--- config.mk ---
export PLATFORM = ihp-sg13g2
export DESIGN_NAME = param_datapath
export DESIGN_NICKNAME = d
export VERILOG_FILES = /design/src/rtl/param_datapath.sv
export SDC_FILE = /design/constraint.sdc
export NUM_CORES = 1
export LEC_CHECK = 0
export ABC_AREA = 1
export BUFFER_PORTS_ARGS = -buffer_cell sg13g2_buf_2
export CORE_MARGIN = 20
export CORE_UTILIZATION = 60
export CTS_CLUSTER_SIZE = 6
export DETAILED_ROUTE_END_ITERATION = 10
export HOLD_SLACK_MARGIN = 0.08
export PLACE_DENSITY = 0.79
export SYNTH_ARGS = -nofsm -noshare
export SYNTH_HDL_FRONTEND = slang
export SYNTH_SLANG_ARGS = --single-unit
--- constraint.sdc ---
create_clock -name clk -period 3.6 [get_ports clk]
set_clock_uncertainty 0.1 [all_clocks]
set_input_delay 0.36 -clock clk [delete_from_list [all_inputs] [get_ports clk]]
set_output_delay 0.36 -clock clk [all_outputs]
set_load 0.02 [all_outputs]
--- src/rtl/param_datapath.sv ---
// param_datapath
//   Parametrised CPU datapath: NREGS x WIDTH register file, A/B operand
//   registers, shifter on B, 4-op ALU, result register C and {N,V,Z}
//   status register. The datapath can be driven manually through the
//   control ports, or a built-in sequencer can run one complete
//   register-to-register operation (rd = rn OP shift(rm)) from a single
//   start pulse.
//
// Parameters
//   WIDTH  datapath word width (>= 8)
//   NREGS  register count (power of 2, >= 2)
//
// Ports
//   clk, reset                 rising-edge clock, synchronous active-high reset
//   datapath_in                writeback source (vsel=1) / immediate (bsel=1)
//   vsel, writenum, write      manual writeback control
//   readnum                    manual read index
//   loada/loadb/loadc/loads    manual load enables for A, B, C, status
//   shift, asel, bsel, ALUop   manual shifter / operand mux / ALU control
//   start                      launch a sequenced op (only honoured in IDLE)
//   op_rd/op_rn/op_rm          sequenced op register indices
//   op_alu/op_shift            sequenced op ALU op and shift op
//   busy                       sequencer active
//   done                       one-cycle pulse after the sequenced op completes
//   status_out                 {N, V, Z}
//   datapath_out               contents of C
module param_datapath #(
  parameter  int WIDTH = 16,
  parameter  int NREGS = 8,
  localparam int RW    = $clog2(NREGS)
) (
  input  logic             clk,
  input  logic             reset,
  input  logic [WIDTH-1:0] datapath_in,
  input  logic             vsel,
  input  logic [RW-1:0]    writenum,
  input  logic [RW-1:0]    readnum,
  input  logic             write,
  input  logic             loada,
  input  logic             loadb,
  input  logic             loadc,
  input  logic             loads,
  input  logic [1:0]       shift,
  input  logic             asel,
  input  logic             bsel,
  input  logic [1:0]       ALUop,
  input  logic             start,
  input  logic [RW-1:0]    op_rd,
  input  logic [RW-1:0]    op_rn,
  input  logic [RW-1:0]    op_rm,
  input  logic [1:0]       op_alu,
  input  logic [1:0]       op_shift,
  output logic             busy,
  output logic             done,
  output logic [2:0]       status_out,
  output logic [WIDTH-1:0] datapath_out
);

  typedef enum logic [2:0] {
    S_IDLE = 3'd0,
    S_LDA  = 3'd1,
    S_LDB  = 3'd2,
    S_EXEC = 3'd3,
    S_WB   = 3'd4
  } state_t;

  // Shifter applied to the B operand.
  function automatic logic [WIDTH-1:0] shift_fn(input logic [WIDTH-1:0] b,
                                                input logic [1:0]       op);
    logic signed [WIDTH-1:0] sb;
    sb = b;
    case (op)
      2'b00:   return b;
      2'b01:   return {b[WIDTH-2:0], 1'b0};
      2'b10:   return {1'b0, b[WIDTH-1:1]};
      default: return $unsigned(sb >>> 1);
    endcase
  endfunction

  // ALU result, wrapping modulo 2^WIDTH.
  function automatic logic [WIDTH-1:0] alu_fn(input logic [WIDTH-1:0] a,
                                              input logic [WIDTH-1:0] b,
                                              input logic [1:0]       op);
    case (op)
      2'b00:   return a + b;
      2'b01:   return a - b;
      2'b10:   return a & b;
      default: return ~b;
    endcase
  endfunction

  // Two's-complement overflow: the result sign disagrees with what the
  // operand signs force. Logic ops never overflow.
  function automatic logic ovf_fn(input logic [WIDTH-1:0] a,
                                  input logic [WIDTH-1:0] b,
                                  input logic [WIDTH-1:0] r,
                                  input logic [1:0]       op);
    logic signed [WIDTH-1:0] sa;
    logic signed [WIDTH-1:0] sb;
    logic signed [WIDTH-1:0] sr;
    sa = a;
    sb = b;
    sr = r;
    case (op)
      2'b00:   return ((sa < 0) == (sb < 0)) && ((sr < 0) != (sa < 0));
      2'b01:   return ((sa < 0) != (sb < 0)) && ((sr < 0) != (sa < 0));
      default: return 1'b0;
    endcase
  endfunction

  state_t r_state;
  state_t w_state_nxt;

  logic [WIDTH-1:0] r_regs [NREGS];
  logic [WIDTH-1:0] r_a;
  logic [WIDTH-1:0] r_b;
  logic [WIDTH-1:0] r_c;
  logic [2:0]       r_status;
  logic             r_done;

  logic [RW-1:0]    r_op_rd;
  logic [RW-1:0]    r_op_rn;
  logic [RW-1:0]    r_op_rm;
  logic [1:0]       r_op_alu;
  logic [1:0]       r_op_shift;

  // Effective controls after the manual/sequencer mux.
  logic [RW-1:0]    w_readnum;
  logic [RW-1:0]    w_writenum;
  logic             w_write;
  logic             w_vsel;
  logic             w_loada;
  logic             w_loadb;
  logic             w_loadc;
  logic             w_loads;
  logic [1:0]       w_shift;
  logic             w_asel;
  logic             w_bsel;
  logic [1:0]       w_aluop;

  logic [WIDTH-1:0] w_rd_data;
  logic [WIDTH-1:0] w_shifted;
  logic [WIDTH-1:0] w_ain;
  logic [WIDTH-1:0] w_bin;
  logic [WIDTH-1:0] w_alu;
  logic [2:0]       w_flags;
  logic [WIDTH-1:0] w_wb_data;

  // ---- sequencer: state register and latched op fields ----
  always_ff @(posedge clk) begin
    if (reset) begin
      r_state    <= S_IDLE;
      r_done     <= 1'b0;
      r_op_rd    <= '0;
      r_op_rn    <= '0;
      r_op_rm    <= '0;
      r_op_alu   <= '0;
      r_op_shift <= '0;
    end else begin
      r_state <= w_state_nxt;
      r_done  <= (r_state == S_WB);
      if ((r_state == S_IDLE) && start) begin
        r_op_rd    <= op_rd;
        r_op_rn    <= op_rn;
        r_op_rm    <= op_rm;
        r_op_alu   <= op_alu;
        r_op_shift <= op_shift;
      end
    end
  end

  always_comb begin
    w_state_nxt = r_state;
    case (r_state)
      S_IDLE:  if (start) w_state_nxt = S_LDA;
      S_LDA:   w_state_nxt = S_LDB;
      S_LDB:   w_state_nxt = S_EXEC;
      S_EXEC:  w_state_nxt = S_WB;
      S_WB:    w_state_nxt = S_IDLE;
      default: w_state_nxt = S_IDLE;
    endcase
  end

  // In IDLE the manual ports pass straight through (including any loads
  // issued in the same cycle as start). Outside IDLE the manual ports are
  // ignored and only the step belonging to the current state is enabled.
  always_comb begin
    w_readnum  = readnum;
    w_writenum = writenum;
    w_write    = write;
    w_vsel     = vsel;
    w_loada    = loada;
    w_loadb    = loadb;
    w_loadc    = loadc;
    w_loads    = loads;
    w_shift    = shift;
    w_asel     = asel;
    w_bsel     = bsel;
    w_aluop    = ALUop;
    if (r_state != S_IDLE) begin
      w_readnum  = r_op_rn;
      w_writenum = r_op_rd;
      w_write    = 1'b0;
      w_vsel     = 1'b0;
      w_loada    = 1'b0;
      w_loadb    = 1'b0;
      w_loadc    = 1'b0;
      w_loads    = 1'b0;
      w_shift    = r_op_shift;
      w_asel     = 1'b0;
      w_bsel     = 1'b0;
      w_aluop    = r_op_alu;
    end
    case (r_state)
      S_LDA:   w_loada = 1'b1;
      S_LDB: begin
        w_readnum = r_op_rm;
        w_loadb   = 1'b1;
      end
      S_EXEC: begin
        w_loadc = 1'b1;
        w_loads = 1'b1;
      end
      S_WB:    w_write = 1'b1;
      default: ;
    endcase
  end

  // ---- combinational datapath: read, shift, operand mux, ALU ----
  always_comb begin
    w_rd_data = r_regs[w_readnum];
    w_shifted = shift_fn(r_b, w_shift);
    w_ain     = w_asel ? '0 : r_a;
    w_bin     = w_shifted;
    if (w_bsel) begin
      w_bin      = '0;
      w_bin[4:0] = datapath_in[4:0];
    end
    w_alu     = alu_fn(w_ain, w_bin, w_aluop);
    w_flags   = {w_alu[WIDTH-1], ovf_fn(w_ain, w_bin, w_alu, w_aluop), (w_alu == '0)};
    w_wb_data = w_vsel ? datapath_in : r_c;
  end

  // ---- register file (reset clears it; a WB write coinciding with reset is dropped) ----
  always_ff @(posedge clk) begin
    if (reset) begin
      for (int i = 0; i < NREGS; i++) r_regs[i] <= '0;
    end else if (w_write) begin
      r_regs[w_writenum] <= w_wb_data;
    end
  end

  // ---- operand, result and status registers ----
  always_ff @(posedge clk) begin
    if (reset) begin
      r_a      <= '0;
      r_b      <= '0;
      r_c      <= '0;
      r_status <= '0;
    end else begin
      if (w_loada) r_a      <= w_rd_data;
      if (w_loadb) r_b      <= w_rd_data;
      if (w_loadc) r_c      <= w_alu;
      if (w_loads) r_status <= w_flags;
    end
  end

  assign busy         = (r_state != S_IDLE);
  assign done         = r_done;
  assign status_out   = r_status;
  assign datapath_out = r_c;

endmodule

# [Word level (Yosys, flattened, before mapping)]
# Memories as Yosys holds them, arrays and structs flattened.
# Cells that the tools add are included.
# Widths: inputs -> output; s select.
[op_classes] n_addsub=2 n_mux=34 n_reduce_logical=9 n_eq_ne=12 n_lt_le_gt_ge=3 bitwise=2
[ops] op="$pmux 16 s3" n=2
[ops] op="$mux 16" n=4
[ops] op="$lt 16x1->1 const B" n=3
[ops] op="$mux 1" n=19
[ops] op="$add 16x16->16" n=1
[ops] op="$and 16x16->16" n=1
[ops] op="$logic_not 16->1" n=1
[ops] op="$not 16->16" n=1
[ops] op="$reduce_or 16->1" n=1
[ops] op="$sub 16x16->16" n=1
[ops] op="$mux 3" n=5
[ops] op="$pmux 3 s4" n=1
[ops] op="$eq 3x2->1 const B" n=2
[ops] op="$eq 2x1->1 const B" n=2
[ops] op="$eq 2x2->1 const B" n=2
[ops] op="$logic_not 2->1" n=2
[ops] op="$mux 2" n=2
[ops] op="$eq 3x1->1 const B" n=1
[ops] op="$eq 3x3->1 const B" n=1
[ops] op="$logic_and 1x1->1" n=3
[ops] op="$logic_not 3->1" n=1
[ops] op="$reduce_bool 3->1" n=1
[ops] op="$ne 1x1->1" n=2
[ops] op="$ne 2x2->1 const B" n=1
[ops] op="other kinds (2)" n=2
[word_totals] mem_bits_rw=128 output_inout_bits=21 ff_bits=68 memories=1
[memory_table] memory="r_regs" words=8 word_bits=16 read_ports=1 rd_clocked_by_memory_dff=0 write_ports=8 line="114" rtl="logic [WIDTH-1:0] r_regs [NREGS];"

# [Longest topological paths before layout]
# Gate-level depths: netlist (run 1).
[depth] word_depth=11 mapped_depth=41

# [Worst setup path after synthesis (run 1)]
# No wires, ideal clock.
[synth_timing] path_type="register to register" startpoint="register r_state[0]" endpoint="register r_status[1] (netlist: status_out[1])" path_stages_with_launch=35 path_buffers=2 slack_ns=0.847 synth_period_minus_slack_ns=2.753 required_time_ns=3.376 arrival_time_ns=2.528 setup_ns=0.124 cell_sequence="dfrbpq_1 -> nor2_2 -> nand2_2 -> buf_4 -> nand2_1 -> nand2_1 -> buf_4 -> nor2_2 -> nand2_2 -> nor2b_1 -> nor2b_2 -> nand2_2 -> a21oi_1 -> a21oi_2 -> o21ai_1 -> nand2_1 -> nand2_2 -> nand2_2 -> nand2_2 -> nand2_2 -> nand2_2 -> nand3_1 -> nand2_2 -> nand3_1 -> nand2_1 -> nand3_1 -> nand2_2 -> nand3_1 -> nand2_2 -> nand2_1 -> nand2_1 -> nand3_1 -> nand3_1 -> nand3_1 -> a21oi_1"
[synth_via] elab_chain_cells=11 word_cells_on_any_way=31
[synth_rtl] element="from (decl)" line="111" rtl="state_t r_state;"
[synth_rtl] element="from (signal assigned)" line="160" rtl="r_state <= w_state_nxt;"
[synth_rtl] element="$reduce_bool 3->1" line="200" rtl="if (r_state != S_IDLE) begin"
[synth_rtl] element="$mux 2" line="200"
[synth_rtl] element="$eq 2x2->1, or another cell as far along" line="72" rtl="case (op)"
[synth_rtl] element="$pmux 16 s3" line="72"
[synth_rtl] element="$mux 16" line="235" rtl="if (w_bsel) begin"
[synth_rtl] element="$sub 16x16->16, or another cell as far along" line="86" rtl="2'b01: return a - b;"
[synth_rtl] element="$pmux 16 s3" line="84" rtl="case (op)"
[synth_rtl] element="$lt 16x1->1" line="105, 106"
[synth_rtl] element="$ne 1x1->1" line="105, 106"
[synth_rtl] element="$logic_and 1x1->1 (on tied branches)" line="106, 105"
[synth_rtl] element="$pmux 1 s2" line="104" rtl="case (op)"
[synth_rtl] element="to (signal assigned)" line="264" rtl="if (w_loads) r_status <= w_flags;"
[synth_rtl] element="to (decl)" line="118" rtl="logic [2:0] r_status;"
# Parallel ways exist; a longest one is shown, timed or not.
# A chain may end at the register's enable or synchronous reset.

# [Worst setup path after layout (run 1)]
[layout_timing] startpoint="register r_state[1]" endpoint="register r_status[0] (netlist: status_out[0])"
[layout_via] elab_chain_cells=8 word_cells_on_any_way=23
[layout_rtl] element="$reduce_bool 3->1" line="200"
[layout_rtl] element="$mux 2" line="200"
[layout_rtl] element="$eq 2x2->1, or another cell as far along" line="72"
[layout_rtl] element="$pmux 16 s3" line="72"
[layout_rtl] element="$mux 16" line="235"
[layout_rtl] element="$sub 16x16->16, or another cell as far along" line="86"
[layout_rtl] element="$pmux 16 s3" line="84"
[layout_rtl] element="$logic_not 16->1" line="240" rtl="w_flags = {w_alu[WIDTH-1], ovf_fn(w_ain, w_bin, w_alu, w_aluop), (w_alu == '0)};"
# Parallel ways exist; a longest one is shown, timed or not.

==> impl_summary.md, run 1 <==
Outcome
The flow ran to the end, but the final reports show violations. The checks that failed: max-fanout violations.

Logic synthesis
The number of distinct standard cells referenced by the synthesized netlist is 32. The portion of the post-synthesis area used by sequential elements is roughly 47%. The average footprint of a synthesized cell is 13.2 sq um. By count the netlist is led by 388 x sg13g2_nand2_1, 252 x sg13g2_o21ai_1, 209 x sg13g2_inv_1, 196 x sg13g2_dfrbpq_1, 112 x sg13g2_nand3_1. The most used flip-flop cell after synthesis is sg13g2_dfrbpq_1.

The Yosys warning count is 1. After synthesis, the cell types taking the most area are sg13g2_dfrbpq_1 47%, sg13g2_nand2_1 14%, sg13g2_o21ai_1 11%, sg13g2_inv_1 5.6%, sg13g2_nand3_1 5.0%. Synthesis handed over a netlist of about 1500 instances.

Yosys instantiated no cell more often than sg13g2_nand2_1. After synthesis the cells add up to 20400 sq um. After synthesis, the largest area contributor takes up about 47% of total cell area. The synthesized flop and latch total is roughly 200.

The cell type contributing the most total cell area after synthesis is sg13g2_dfrbpq_1.

Layout
The finished cells cover 24300 sq um. The filler cell count is 1627. The count of inserted antenna diode cells is 0. Of the cells placed in the final design, the portion with a size suffix greater than 1 is 8.32%. The area growth from synthesis to final layout is 19.0%. After the last flow step, the layout net total stands at around 1900.

Critical path
The category of the critical setup timing path is reg -> reg. The capturing element type of the critical path is a register. The slowest library cell on the worst path is sg13g2_o21ai_1.

STA puts the critical path data arrival time at between 3 and 4 ns. The maximum fanout encountered on the critical timing path is 8. In this design, the stage delay of the slowest critical-path cell is roughly 0.24 ns. The required time of the critical path is roughly 3.7 ns.

STA classifies the critical path startpoint as a register.

Drt
The detailed router put a total of 22600 um of wire on Metal2. The routed design has 44600 um of wire. The residual antenna-violating net count after detailed routing is 0. The DRC marker count from the first detailed-route iteration is 505.

The detailed-routing iteration count for the pre-antenna-repair pass is 5. Dividing the detail-routed wire length by the instance count gives 23.5 um. The total number of vias is roughly 11000. The average via count per standard cell is approximately 5.7. The routed design uses between 1000 and 1500 um of Metal4 wire. The sum of Metal3 wire segment lengths after detailed routing is 20500 um. The final routed DRC violation total is 0.

STA
The count of final hold-check violations came to 0. The total of endpoints with negative setup slack in the final report is 0. The slew at the pin closest to its max-slew limit is about 0.67 ns. The final period demand of the worst path is roughly 3.3 ns. The number of pins with negative max-slew slack in the final report is 0. Derived from the worst setup path, the maximum achievable clock frequency is about 300 MHz. The final period utilization is around nine tenths. The number of max-fanout violations in the final report was 1. After routing, the total negative slack on setup checks comes to 0 ns. Across all hold checks on the routed design, the worst slack comes to ~0.11 ns. The worst pin sits at a relative slew slack of 73.3%.

Floorplanning
The number of placement rows is between 40 and 50. The initial utilization of the core area, before any placement, comes to slightly above 60%. The die height is roughly 220 um. The floorplan die area is ~50000 sq um. The floorplan step set the die width to 225 um. The I/O pin count is 71. The total number of tap cells is 0. The placeable core region is around 33000 sq um.

Power
Of the total power, combinational logic draws approximately 18%. The clock network burns a little under a third of the power. The total power divided by cell area is 260 nW/um^2. Power comes to 6320 uW.

In this run the power spent charging and discharging nets is between 1500 and 2000 uW. Cell internal power was estimated by the tool at 4800 uW. The sequential group share of total power is 50.4%.

VDD sags by at most 7230 uV. Summed over all cells, the static leakage comes to 0.696 uW. Net switching is between 20% and 30% of the power.

Clock tree
The clock passes through at most 3 buffers. The number of buffers added by the clock tree synthesis step is between 40 and 50. The H-tree generated during clock tree synthesis spans 5 levels. The clock sink count is approximately 200. The clock insertion delay at the later pin of the skew report is between 0.3 and 0.4 ns.

Clock-pin slew was measured on the worst setup and hold paths at about 0.03 ns. TritonCTS built the clock tree. The root buffer cell chosen for the clock tree is sg13g2_buf_8.

Min path
The path class of the lowest-slack min-delay path is in -> reg.

GRT
The number of global-route vias before repair is ~11000. Across every metal layer, demand over resource in global routing totals 11.6%. Entering global routing, the biggest net connects 17 pins. The initial antenna violation count is 0. The total congestion overflow after global routing is 0. The first global-routing pass estimated between 60000 and 70000 um of wire.

Flow run
The number of max-cap violations is 0.

Placement
The post-detailed-placement cell area is 22600 sq um. The weighted congestion at the end of routability-driven global placement is approximately 0.53. The half-perimeter wire length after detailed placement is between 30000 and 40000 um. During placement, the flow inserted port buffers numbering 70.
-- sequential cells by signal, indices dropped and copies added (netlist names) --
signal and flops:
done 1, status_out 3, r_op_rm 3, r_regs 128
datapath_out 16, r_op_alu 2, r_b 16, r_op_rd 3
r_op_shift 2, r_a 16, r_op_rn 3, r_state 3
-- kinds of logic (layout without fill, tap and decap cells) --
logic type | count (synthesis) | after routing | synth area share [%]
xor+xnor | 15 | 15 | 1.07
buf+inv | 306 | 465 | 9.25
flops | 196 | 196 | 47.0
compound gates | 372 | 372 | 16.8
mux | 11 | 11 | 0.977
simple gates | 643 | 643 | 24.8
other cells | 1 | 196 | 0.0355
-- critical path, delay by kind of cell, from the launching register on --
family / cells / cell delay (ns)
and+or+nand+nor: 22 / 1.69
AOI/OAI and AO/OA: 4 / 0.69
buffers and inverters: 5 / 0.51
DFF: 1 / 0.23
-- per-layer routing --
layer   share of wire (%)  GRT usage [%]  vias to the layer above
Metal5              0.061              0                        -
Metal4                3.3              0                        3
Metal3                 46           19.4                      261
Metal2                 51           27.9                     4876
Metal1                  -              -                     5593
-- stage by stage --
step	worst slack, ns	std cells	util, %
4_1_cts	0.239	1887	72.3
3_3_place_gp	0.434	1829	67.5
5_1_grt	-0.0619	1898	72.7
2_1_floorplan	0.847	1739	-
3_5_place_dp	0.265	1829	67.5
6_report	0.291	1898	72.7
-- placed cells by master, fill, tap and decap left out, types with 7 or more instances in the layout --
master / count
sg13g2_buf_2: 73
sg13g2_dlygate4sd3_1: 7
sg13g2_dfrbpq_1: 196
sg13g2_xnor2_1: 13
sg13g2_nand2b_1: 14
sg13g2_buf_1: 118
sg13g2_nand3_1: 112
sg13g2_nor3_1: 9
sg13g2_nand2_2: 16
sg13g2_buf_16: 16
sg13g2_nor2b_1: 19
sg13g2_nor2_1: 67
sg13g2_buf_8: 33
sg13g2_a21oi_1: 106
sg13g2_inv_1: 213
sg13g2_tiehi: 196
sg13g2_nor2_2: 8
sg13g2_nand2_1: 386
sg13g2_mux2_1: 11
sg13g2_o21ai_1: 252
-- power by group through the flow --
stage,Clock [uW],Combinational [uW],Sequential [uW]
finish,2000,1140,3190
global route,2100,1260,3190
floorplan,0,775,3200
CTS,2000,1100,3190
detailed placement,0,1090,3210
global placement,0,1060,3210
-- cell type report --
type / instances / area (sq um) / area share (%)
clock buffers: 49 / 1500 / 6.19
repair buffers: 199 / 1650 / 6.78
flip-flops and latches: 196 / 9600 / 39.5
inverters: 213 / 1170 / 4.81
multi-input cells: 1041 / 8940 / 36.8
tie cells: 196 / 1420 / 5.85
clock inverters: 4 / 21.8 / 0.0896
-- timing repair --
item	4_1_cts	5_1_grt
hold buffers	5	2
setup buffers	0	9
resized for setup	0	6
hold endpoints to repair	8	2
setup endpoints to repair	0	4
-- path summary, 6_finish.rpt --
path | from | to | slack (ns) | cells past startpoint
worst max-delay path | r_state[1]$_SDFFE_PP0P_ | status_out[0]$_SDFFE_PP0P_ | 0.29 | 31
worst min-delay path | start | r_state[0]$_SDFFE_PP0P_ | 0.11 | 3
worst min register to register | r_op_rn[2]$_SDFFE_PP0P_ | r_op_rn[2]$_SDFFE_PP0P_ | 0.19 | 2
worst max register to register | r_state[1]$_SDFFE_PP0P_ | status_out[0]$_SDFFE_PP0P_ | 0.29 | 31
Power figures use the tool's default switching activity.
==> inputs of run 2 (changes only) <==
ABC_AREA = default   (was 1)
CTS_CLUSTER_SIZE = 4   (was 6)
PLACE_DENSITY = 0.78   (was 0.79)
==> impl_summary.md, run 2 <==
Outcome
Outcome: finished, violations left (unchanged). Failing checks: max-fanout violations, negative setup slack (was max-fanout violations).

Flow run
The number of max-cap violations is 0 (unchanged).

Drt
The aggregate routed wire length is 53200 um (was 44600 um). The total number of vias came to 12700 (was 10700). The final routed DRC violation total came to 0 (unchanged). The detailed-routing iteration count for the pre-antenna-repair pass is 5 (unchanged). The average via count per standard cell is 6.40 (was 5.65). The residual antenna-violating net count after detailed routing was 0 (unchanged). The DRC marker count from the first detailed-route iteration was 949 (was 505).

The routed wirelength normalized by instance count is 26.8 um (was 23.5 um).

Layout
The count of inserted antenna diode cells is 0 (unchanged). The area growth from synthesis to final layout is 15.6% (was 19.0%). The final-stage net count is 2034 (was 1946). The number of flip-flops in the largest register came to 128 (unchanged).

The most flop-heavy register is r_regs (unchanged). The share of layout cells above drive strength 1 is 9.32% (was 8.32%). The most frequent standard cell in the layout excluding fill and tap cells is sg13g2_buf_1 (was sg13g2_nand2_1). The filler cell count is 1862 (was 1627). Top library cells by usage in the layout, fill and taps aside: 209 x sg13g2_buf_1, 196 x sg13g2_dfrbpq_1, 196 x sg13g2_tiehi (was 386 x sg13g2_nand2_1, 252 x sg13g2_o21ai_1, 213 x sg13g2_inv_1). The final instance area came to 28200 sq um (was 24300 sq um).

Clock tree
The clock sink count was 196 (unchanged). The cell chosen for the clock root is sg13g2_buf_8 (unchanged). The worst-case clock buffer depth is 3 (unchanged). The number of buffers added by the clock tree synthesis step came to 49 (unchanged). The number of H-tree levels is 5 (unchanged).

The clock-pin slew of the registers on the worst-case setup and hold paths was 0.03 ns (about the same). The clock insertion delay at the later pin of the skew report is 0.38 ns (was 0.37 ns). The CTS tree is done (unchanged).

Critical path
The endpoint arrival time on the critical path came to 3.88 ns (was 3.45 ns). Traced cell by cell, the critical path runs through nor3_2 -> buf_8 -> buf_4 -> mux2_1 -> a221oi_1 -> and2_2 -> nand3_1 -> nand3_1 -> nand4_1 -> buf_2 -> or4_1 -> a221oi_1 -> o21ai_1 -> buf_4 -> buf_1 -> o21ai_1 -> and4_1 -> buf_1 -> nand4_1 -> o21ai_1 -> mux2_1 -> or4_1 -> a21oi_2. The capturing element type of the critical path is a register (unchanged).

The source of the worst register-to-register timing path is r_state[1]$_SDFFE_PP0P_ (unchanged). The dominant cell type by count on the critical path is sg13g2_o21ai_1. The required time of the critical path is 3.76 ns (was 3.74 ns). The category of the critical setup timing path is reg -> reg (unchanged). The kind of cell with the highest combined delay on the critical path is simple AND/OR/NAND/NOR gates (unchanged). The buffer and inverter count on the worst path was 6 (was 5). The delay contributed by the slowest stage of the critical path is 0.25 ns (was 0.24 ns). The slowest library cell on the worst path is sg13g2_a221oi_1 (was sg13g2_o21ai_1). The launch point of the worst path is r_state[1]$_SDFFE_PP0P_ (unchanged).

The maximum fanout encountered on the critical timing path was 8 (unchanged). The startpoint class of the critical path is a register (unchanged).

Placement
The post-detailed-placement cell area is 26100 sq um (was 22600 sq um). The weighted congestion at the end of routability-driven global placement is 0.495 (was 0.531). The count of input and output buffers came to 70 (unchanged). The worst setup timing slack at the placement stage is -0.106 ns (was 0.265 ns).

The half-perimeter wire length after detailed placement came to 41200 um (was 34900 um).

Floorplanning
The die height is 242 um (was 225 um). The effective utilization at floorplan is 61.6% (was 61.1%). The floorplan die area was 58500 sq um (was 50400 sq um). The placeable core region is 39600 sq um (was 33400 sq um).

The total number of tap cells came to 0 (unchanged). The number of placement rows is 52 (was 48). The horizontal extent of the die came to 242 um (was 225 um). The I/O pin count was 71 (unchanged).

Min path
The startpoint of the lowest-slack hold path is start (unchanged). The path class of the lowest-slack min-delay path is in -> reg (unchanged).

Power
The proportion of total power due to net switching was 25.5% (was 24.0%). The proportion of power drawn by the clock network is 28.6% (was 31.6%). The static power due to leakage came to 0.868 uW (was 0.696 uW). The total power divided by cell area is 247 nW/um^2 (was 260 nW/um^2). The peak supply drop is 3370 uV (was 7230 uV). The net switching power came to 1780 uW (was 1520 uW). The internal power summed over all cells is 5200 uW (was 4800 uW). The sequential group share of total power is 45.6% (was 50.4%). The relative contribution of combinational cells to total power was 25.8% (was 18.0%).

The final total power came to 6980 uW (was 6320 uW).

STA
The total of endpoints with negative setup slack in the final report was 4 (was 0). The number of pins with negative max-slew slack in the final report is 0 (unchanged). The setup slack after layout is -0.122 ns (was 0.291 ns). The upper clock frequency limit is 269 MHz (was 302 MHz). The final period utilization is 103% (was 91.9%).

The count of final hold-check violations is 0 (unchanged). The number of max-fanout violations in the final report is 1 (unchanged). The slew at the pin closest to its max-slew limit came to 0.826 ns (was 0.670 ns). The worst slack on hold paths is 0.112 ns (was 0.107 ns).

The final period demand of the worst path is 3.72 ns (was 3.31 ns). The worst max-slew margin expressed relative to the limit is 67.0% (was 73.3%). The accumulated negative setup slack is -0.239 ns (was 0 ns).

Setup repair after global routing could not meet its margin everywhere.

GRT
The Metal2 layer usage reported by global route was 32.1% (was 27.9%). The total congestion overflow after global routing is 0 (unchanged). The first-pass GRT wire length came to 82200 um (was 70000 um). The global router's overall resource usage is 11.9% (was 11.6%). The largest net degree at the start of global routing was 17 (unchanged).

The number of global-route vias before repair was 12100 (was 10800). The Metal4 usage in global routing is 0.575% (was 0%). The most crowded layer after global routing is Metal2 (unchanged).

The Metal3 track demand over resource in global routing was 16.7% (was 19.4%). The initial antenna violation count is 0 (unchanged).

Logic synthesis
The portion of the post-synthesis area used by sequential elements came to 39.3% (was 47.0%). The synthesized cell area is 24400 sq um (was 20400 sq um). Largest cells by area after synthesis: sg13g2_dfrbpq_1 39%, sg13g2_o21ai_1 6.6%, sg13g2_nand2_1 5.3%, sg13g2_mux4_1 5.0%, sg13g2_buf_1 4.8% (was sg13g2_dfrbpq_1 47%, sg13g2_nand2_1 14%, sg13g2_o21ai_1 11%, sg13g2_inv_1 5.6%, sg13g2_nand3_1 5.0%). The number of distinct standard cells referenced by the synthesized netlist was 38 (was 32). The synthesized flop and latch total is 196 (unchanged). The Yosys warning count is 1 (unchanged).

Most frequent cells after synthesis: 196 x sg13g2_dfrbpq_1, 178 x sg13g2_nand2_1, 177 x sg13g2_o21ai_1, 163 x sg13g2_buf_1, 148 x sg13g2_nor2_1 (was 388 x sg13g2_nand2_1, 252 x sg13g2_o21ai_1, 209 x sg13g2_inv_1, 196 x sg13g2_dfrbpq_1, 112 x sg13g2_nand3_1). The average footprint of a synthesized cell is 15.0 sq um (was 13.2 sq um). The number of standard cells after synthesis was 1631 (was 1544). The most used flip-flop cell after synthesis is sg13g2_dfrbpq_1 (unchanged). The portion of synthesized cell area occupied by the leading cell type is 39.3% (was 47.0%). The most frequent cell after synthesis is sg13g2_dfrbpq_1 (was sg13g2_nand2_1). The cell type contributing the most total cell area after synthesis is sg13g2_dfrbpq_1 (unchanged).
[run 2: changes by cell type in the layout (fill, tap and decap cells not counted), moves of 30 or more]
cell             delta
sg13g2_nand2b_1    +64
sg13g2_nor3_1      +55
sg13g2_mux4_1      +32
sg13g2_nor2_1      +80
sg13g2_inv_1      -183
sg13g2_nand3b_1    +68
sg13g2_mux2_1      +44
sg13g2_a221oi_1    +30
sg13g2_nand2_1    -210
sg13g2_buf_1       +91
sg13g2_nand3_1     -90
sg13g2_and2_1      +38
sg13g2_o21ai_1     -75
[run 2: area by class of cell]
| type | count | area [sq um] | share of cell area, % |
|---|---|---|---|
| Clock buffer | 49 | 1500 | 5.33 |
| Clock inverter | 4 | 21.8 | 0.0771 |
| Inverter | 27 | 152 | 0.540 |
| Multi-Input combinational cell | 1191 | 12800 | 45.4 |
| Sequential cell | 196 | 9600 | 34.0 |
| Tie cell | 196 | 1420 | 5.04 |
| Timing Repair Buffer | 323 | 2710 | 9.61 |
[run 2: per-stage QoR]
stage | util [%] | std cells
3_3_place_gp | 65.9 | 1887
2_1_floorplan | - | 1826
3_5_place_dp | 65.9 | 1887
6_report | 71.3 | 1986
4_1_cts | 70.4 | 1958
5_1_grt | 71.3 | 1986
[run 2: power by group through the flow]
stage	Combinational, uW	Sequential, uW	Clock [uW]
5_1_grt	1950	3190	2090
3_5_place_dp	1660	3210	0
4_1_cts	1690	3180	2010
6_report	1800	3180	2000
3_3_place_gp	1630	3200	0
2_1_floorplan	1340	3180	0
[run 2: logic make-up (layout without fill, tap and decap cells)]
kind of cell | after synthesis | count (layout) | share of synthesized area [%]
AO/OA/AOI/OAI | 365 | 365 | 15.0
multiplexers | 90 | 90 | 9.30
AND/OR/NAND/NOR | 701 | 701 | 25.7
other | 1 | 196 | 0.0297
buffers and inverters | 243 | 403 | 8.56
XOR/XNOR | 35 | 35 | 2.08
flip-flops | 196 | 196 | 39.3
[run 2: worst paths after layout]
kind / endpoint / slack [ns] / cells after the start
worst max-delay path: datapath_out[14]$_SDFFE_PP0P_ / -0.12 / 23
worst min register to register: r_regs[3][15]$_SDFFCE_PN0P_ / 0.20 / 2
worst min-delay path: r_state[0]$_SDFFE_PP0P_ / 0.11 / 3
worst max register to register: datapath_out[14]$_SDFFE_PP0P_ / -0.12 / 23
[run 2: metal layers]
layer / wire length [um] / vias up / share of wire [%]
Metal1: - / 6309 / -
Metal2: 28800 / 5832 / 54
Metal3: 21000 / 556 / 39
Metal4: 3360 / 8 / 6.3
Metal5: 38 / - / 0.071
[run 2: repair_timing]
| action | 4_1_cts | 5_1_grt |
|---|---|---|
| gates resized for setup | 3 | 35 |
| hold buffers | 14 | 0 |
| pin swaps | 5 | 49 |
| hold endpoints to repair | 14 | 0 |
| setup endpoints to repair | 6 | 8 |
| setup buffers | 4 | 30 |
[run 2: worst register-to-register path, stage by stage, from the launching register on]
cell and delay (ns):
sg13g2_dfrbpq_1 0.18, sg13g2_nor3_2 0.19, sg13g2_buf_8 0.14, sg13g2_buf_4 0.12
sg13g2_mux2_1 0.17, sg13g2_a221oi_1 0.25, sg13g2_and2_2 0.19, sg13g2_nand3_1 0.17
sg13g2_nand3_1 0.11, sg13g2_nand4_1 0.12, sg13g2_buf_2 0.12, sg13g2_or4_1 0.19
sg13g2_a221oi_1 0.14, sg13g2_o21ai_1 0.11, sg13g2_buf_4 0.12, sg13g2_buf_1 0.08
sg13g2_o21ai_1 0.11, sg13g2_and4_1 0.19, sg13g2_buf_1 0.08, sg13g2_nand4_1 0.12
sg13g2_o21ai_1 0.11, sg13g2_mux2_1 0.21, sg13g2_or4_1 0.21, sg13g2_a21oi_2 0.06
==> inputs of run 3 (changes only) <==
PLACE_DENSITY = 0.84   (was 0.78)
==> impl_summary.md, run 3 (synthesis gave the netlist of run 2 again) <==
Critical path
The maximum fanout encountered on the critical timing path is 8 (unchanged). The startpoint class of the critical path is a register (unchanged). The category of the critical setup timing path was reg -> reg (unchanged). The capturing point of the worst reg2reg path was status_out[0]$_SDFFE_PP0P_ (was datapath_out[14]$_SDFFE_PP0P_). Crit path cell chain: nor3_2 -> buf_2 -> mux2_1 -> a221oi_1 -> buf_2 -> nand3b_1 -> a21oi_2 -> nor3_2 -> or4_1 -> a221oi_1 -> buf_1 -> nor3_2 -> nor4_2 -> buf_4 -> buf_1 -> nor2_1 -> o21ai_1 -> a221oi_1 -> or3_1 -> a221oi_1 -> or4_1 -> o21ai_1 (was nor3_2 -> buf_8 -> buf_4 -> mux2_1 -> a221oi_1 -> and2_2 -> nand3_1 -> nand3_1 -> nand4_1 -> buf_2 -> or4_1 -> a221oi_1 -> o21ai_1 -> buf_4 -> buf_1 -> o21ai_1 -> and4_1 -> buf_1 -> nand4_1 -> o21ai_1 -> mux2_1 -> or4_1 -> a21oi_2). The delay contributed by the slowest stage of the critical path is 0.23 ns (was 0.25 ns). The capturing element type of the critical path is a register (unchanged).

The buffer and inverter count on the worst path is 5 (was 6). The worst setup slack for register-to-register paths is 0.07 ns (was -0.12 ns). The kind of cell with the highest combined delay on the critical path is simple AND/OR/NAND/NOR gates (unchanged). The required time of the critical path was 3.76 ns (about the same). The endpoint arrival time on the critical path is 3.68 ns (was 3.88 ns). The source of the worst register-to-register timing path was r_state[0]$_SDFFE_PP0P_ (was r_state[1]$_SDFFE_PP0P_). The count of cells along the worst register-to-register path is 22 (was 23). The dominant cell type by count on the critical path was sg13g2_a221oi_1 (was sg13g2_o21ai_1). The slowest library cell on the worst path is sg13g2_a221oi_1 (unchanged).

STA
The final period utilization came to 97.9% (was 103%). The number of max-fanout violations in the final report was 1 (unchanged). The total of endpoints with negative setup slack in the final report is 0 (was 4). The worst max-slew margin expressed relative to the limit is 67.2% (was 67.0%).

The number of pins with negative max-slew slack in the final report is 0 (unchanged). The final period demand of the worst path came to 3.53 ns (was 3.72 ns). RSZ-0062 raised after global routing: yes (unchanged). The count of final hold-check violations was 0 (unchanged). The accumulated negative setup slack came to 0 ns (was -0.239 ns).

The upper clock frequency limit is 284 MHz (was 269 MHz). The slew at the pin closest to its max-slew limit is 0.821 ns (was 0.826 ns).

Drt
The Metal4 layer wire length in the routed design was 5040 um (was 3360 um). The routed wirelength normalized by instance count is 27.7 um (was 26.8 um). The DRC marker count from the first detailed-route iteration is 1133 (was 949). The aggregate routed wire length is 55100 um (was 53200 um).

The detailed-routing iteration count for the pre-antenna-repair pass came to 5 (unchanged). The total routed wire length on the Metal2 layer was 28900 um (was 28800 um). The total number of vias came to 13200 (was 12700). The residual antenna-violating net count after detailed routing is 0 (unchanged). The sum of Metal3 wire segment lengths after detailed routing is 21100 um (was 21000 um). The final routed DRC violation total is 0 (unchanged). The average via count per standard cell is 6.62 (was 6.40).

Outcome
Failing checks: max-fanout violations (was max-fanout violations, negative setup slack). Outcome: finished, violations left (unchanged).

Power
The static power due to leakage is 0.876 uW (was 0.868 uW). The peak supply drop is 6210 uV (was 3370 uV). The total power divided by cell area is 247 nW/um^2 (about the same).

GRT
The global router's overall resource usage is 11.9% (about the same). The total congestion overflow after global routing came to 0 (unchanged). The initial antenna violation count is 0 (unchanged). The largest net degree at the start of global routing is 17 (unchanged). The number of global-route vias before repair came to 12100 (about the same). The first-pass GRT wire length is 82400 um (was 82200 um).

Floorplanning
The effective utilization at floorplan is 61.6% (unchanged). The floorplan die area was 58500 sq um (unchanged). The total number of tap cells is 0 (unchanged).

The I/O pin count was 71 (unchanged). The number of placement rows is 52 (unchanged). The die height was 242 um (unchanged). The placeable core region is 39600 sq um (unchanged). The horizontal extent of the die was 242 um (unchanged).

Layout
The most frequent standard cell in the layout excluding fill and tap cells is sg13g2_buf_1 (unchanged). The number of flip-flops in the largest register came to 128 (unchanged). The most flop-heavy register is r_regs (unchanged). The final-stage net count is 2035 (was 2034). The core occupancy in the finished layout is 71.7% (was 71.3%). The share of layout cells above drive strength 1 was 10.5% (was 9.32%). Top library cells by usage in the layout, fill and taps aside: 201 x sg13g2_buf_1, 196 x sg13g2_tiehi, 195 x sg13g2_dfrbpq_1 (was 209 x sg13g2_buf_1, 196 x sg13g2_dfrbpq_1, 196 x sg13g2_tiehi).

The final instance area is 28400 sq um (was 28200 sq um). The count of inserted antenna diode cells is 0 (unchanged). The number of standard cells in the layout, taps in and fillers out is 1987 (was 1986). The area growth from synthesis to final layout came to 16.4% (was 15.6%).

Clock tree
The cell chosen for the clock root is sg13g2_buf_8 (unchanged). The clock-pin slew of the registers on the worst-case setup and hold paths is 0.03 ns (about the same). The number of H-tree levels is 5 (unchanged).

The clock sink count is 196 (unchanged). The worst-case clock buffer depth was 3 (unchanged). The number of buffers added by the clock tree synthesis step is 49 (unchanged). The clock insertion delay at the later pin of the skew report is 0.38 ns (about the same).

The CTS tree is done (unchanged).

Placement
The half-perimeter wire length after detailed placement is 41100 um (was 41200 um). The post-placement cell count came to 1860 (was 1887). The weighted congestion at the end of routability-driven global placement came to 0.491 (was 0.495).

The post-detailed-placement cell area is 25900 sq um (was 26100 sq um). The count of input and output buffers is 70 (unchanged).

Flow run
The number of max-cap violations is 0 (unchanged).

Min path
The worst hold path stage count is 3 (unchanged). The path class of the lowest-slack min-delay path is in -> reg (unchanged). The startpoint of the lowest-slack hold path is start (unchanged). The end point of the worst hold path is r_state[0]$_SDFFE_PP0P_ (unchanged).
==> run 3: cell types whose count changed in the layout (fill, tap and decap cells not counted), sizes merged <==
cell / delta
buf: +1
==> run 3: where the power goes <==
part	switching (uW)	internal, uW
sequential	87.1	3100
combinational	1050	792
clock	678	1320
total	1810	5220
==> run 3: cell type report <==
type / count / area, sq um
clock buffers: 49 / 1500
clock inverters: 4 / 21.8
fillers: 1784 / 11200
flip-flops and latches: 196 / 9600
inverters: 27 / 152
tie cells: 196 / 1420
repair buffers: 324 / 2830
multi-input cells: 1191 / 12900
==> run 3: worst max path at each step <==
| stage | start | to | cells after the start | slack, ns |
|---|---|---|---|---|
| floorplan | shift[0] | datapath_out[14]$_SDFFE_PP0P_ | 23 | 0.24 |
| global placement | r_state[2]$_SDFFE_PP0P_ | datapath_out[14]$_SDFFE_PP0P_ | 21 | 0.06 |
| detailed placement | r_state[2]$_SDFFE_PP0P_ | datapath_out[14]$_SDFFE_PP0P_ | 21 | -0.12 |
| CTS | r_state[0]$_SDFFE_PP0P_ | datapath_out[14]$_SDFFE_PP0P_ | 20 | 0.0004 |
| global route | r_state[0]$_SDFFE_PP0P_ | status_out[0]$_SDFFE_PP0P_ | 20 | -0.10 |
| finish | r_state[0]$_SDFFE_PP0P_ | status_out[0]$_SDFFE_PP0P_ | 22 | 0.07 |
==> run 3: tightest hold or removal path, delay by kind of cell <==
kind | cells | cell delay [ns]
AOI/OAI and AO/OA | 1 | 0.10
buffers and inverters | 1 | 0.07
and+or+nand+nor | 1 | 0.04
==> run 3: stage by stage <==
step | total power [uW] | setup slack [ns] | hold slack [ns]
2_1_floorplan | 4520 | 0.241 | 0.172
3_3_place_gp | 4790 | 0.0552 | 0.185
3_5_place_dp | 4840 | -0.119 | 0.192
4_1_cts | 6840 | 0.000377 | 0.0902
5_1_grt | 7270 | -0.102 | 0.133
6_report | 7030 | 0.0744 | 0.123
==> run 3: timing repair <==
item / in CTS / in global routing
pin swaps: 5 / 68
hold buffers: 14 / 0
resized for setup: 5 / 65
hold endpoints to repair: 14 / 0
endpoints found under the setup margin: 5 / 9
setup buffers: 2 / 58
==> run 3: per-layer routing <==
metal   global-route usage (%)  share of wire [%]
Metal4                   0.949                9.2
Metal5                       0                  0
Metal2                    32.0                 53
Metal3                    16.5                 38
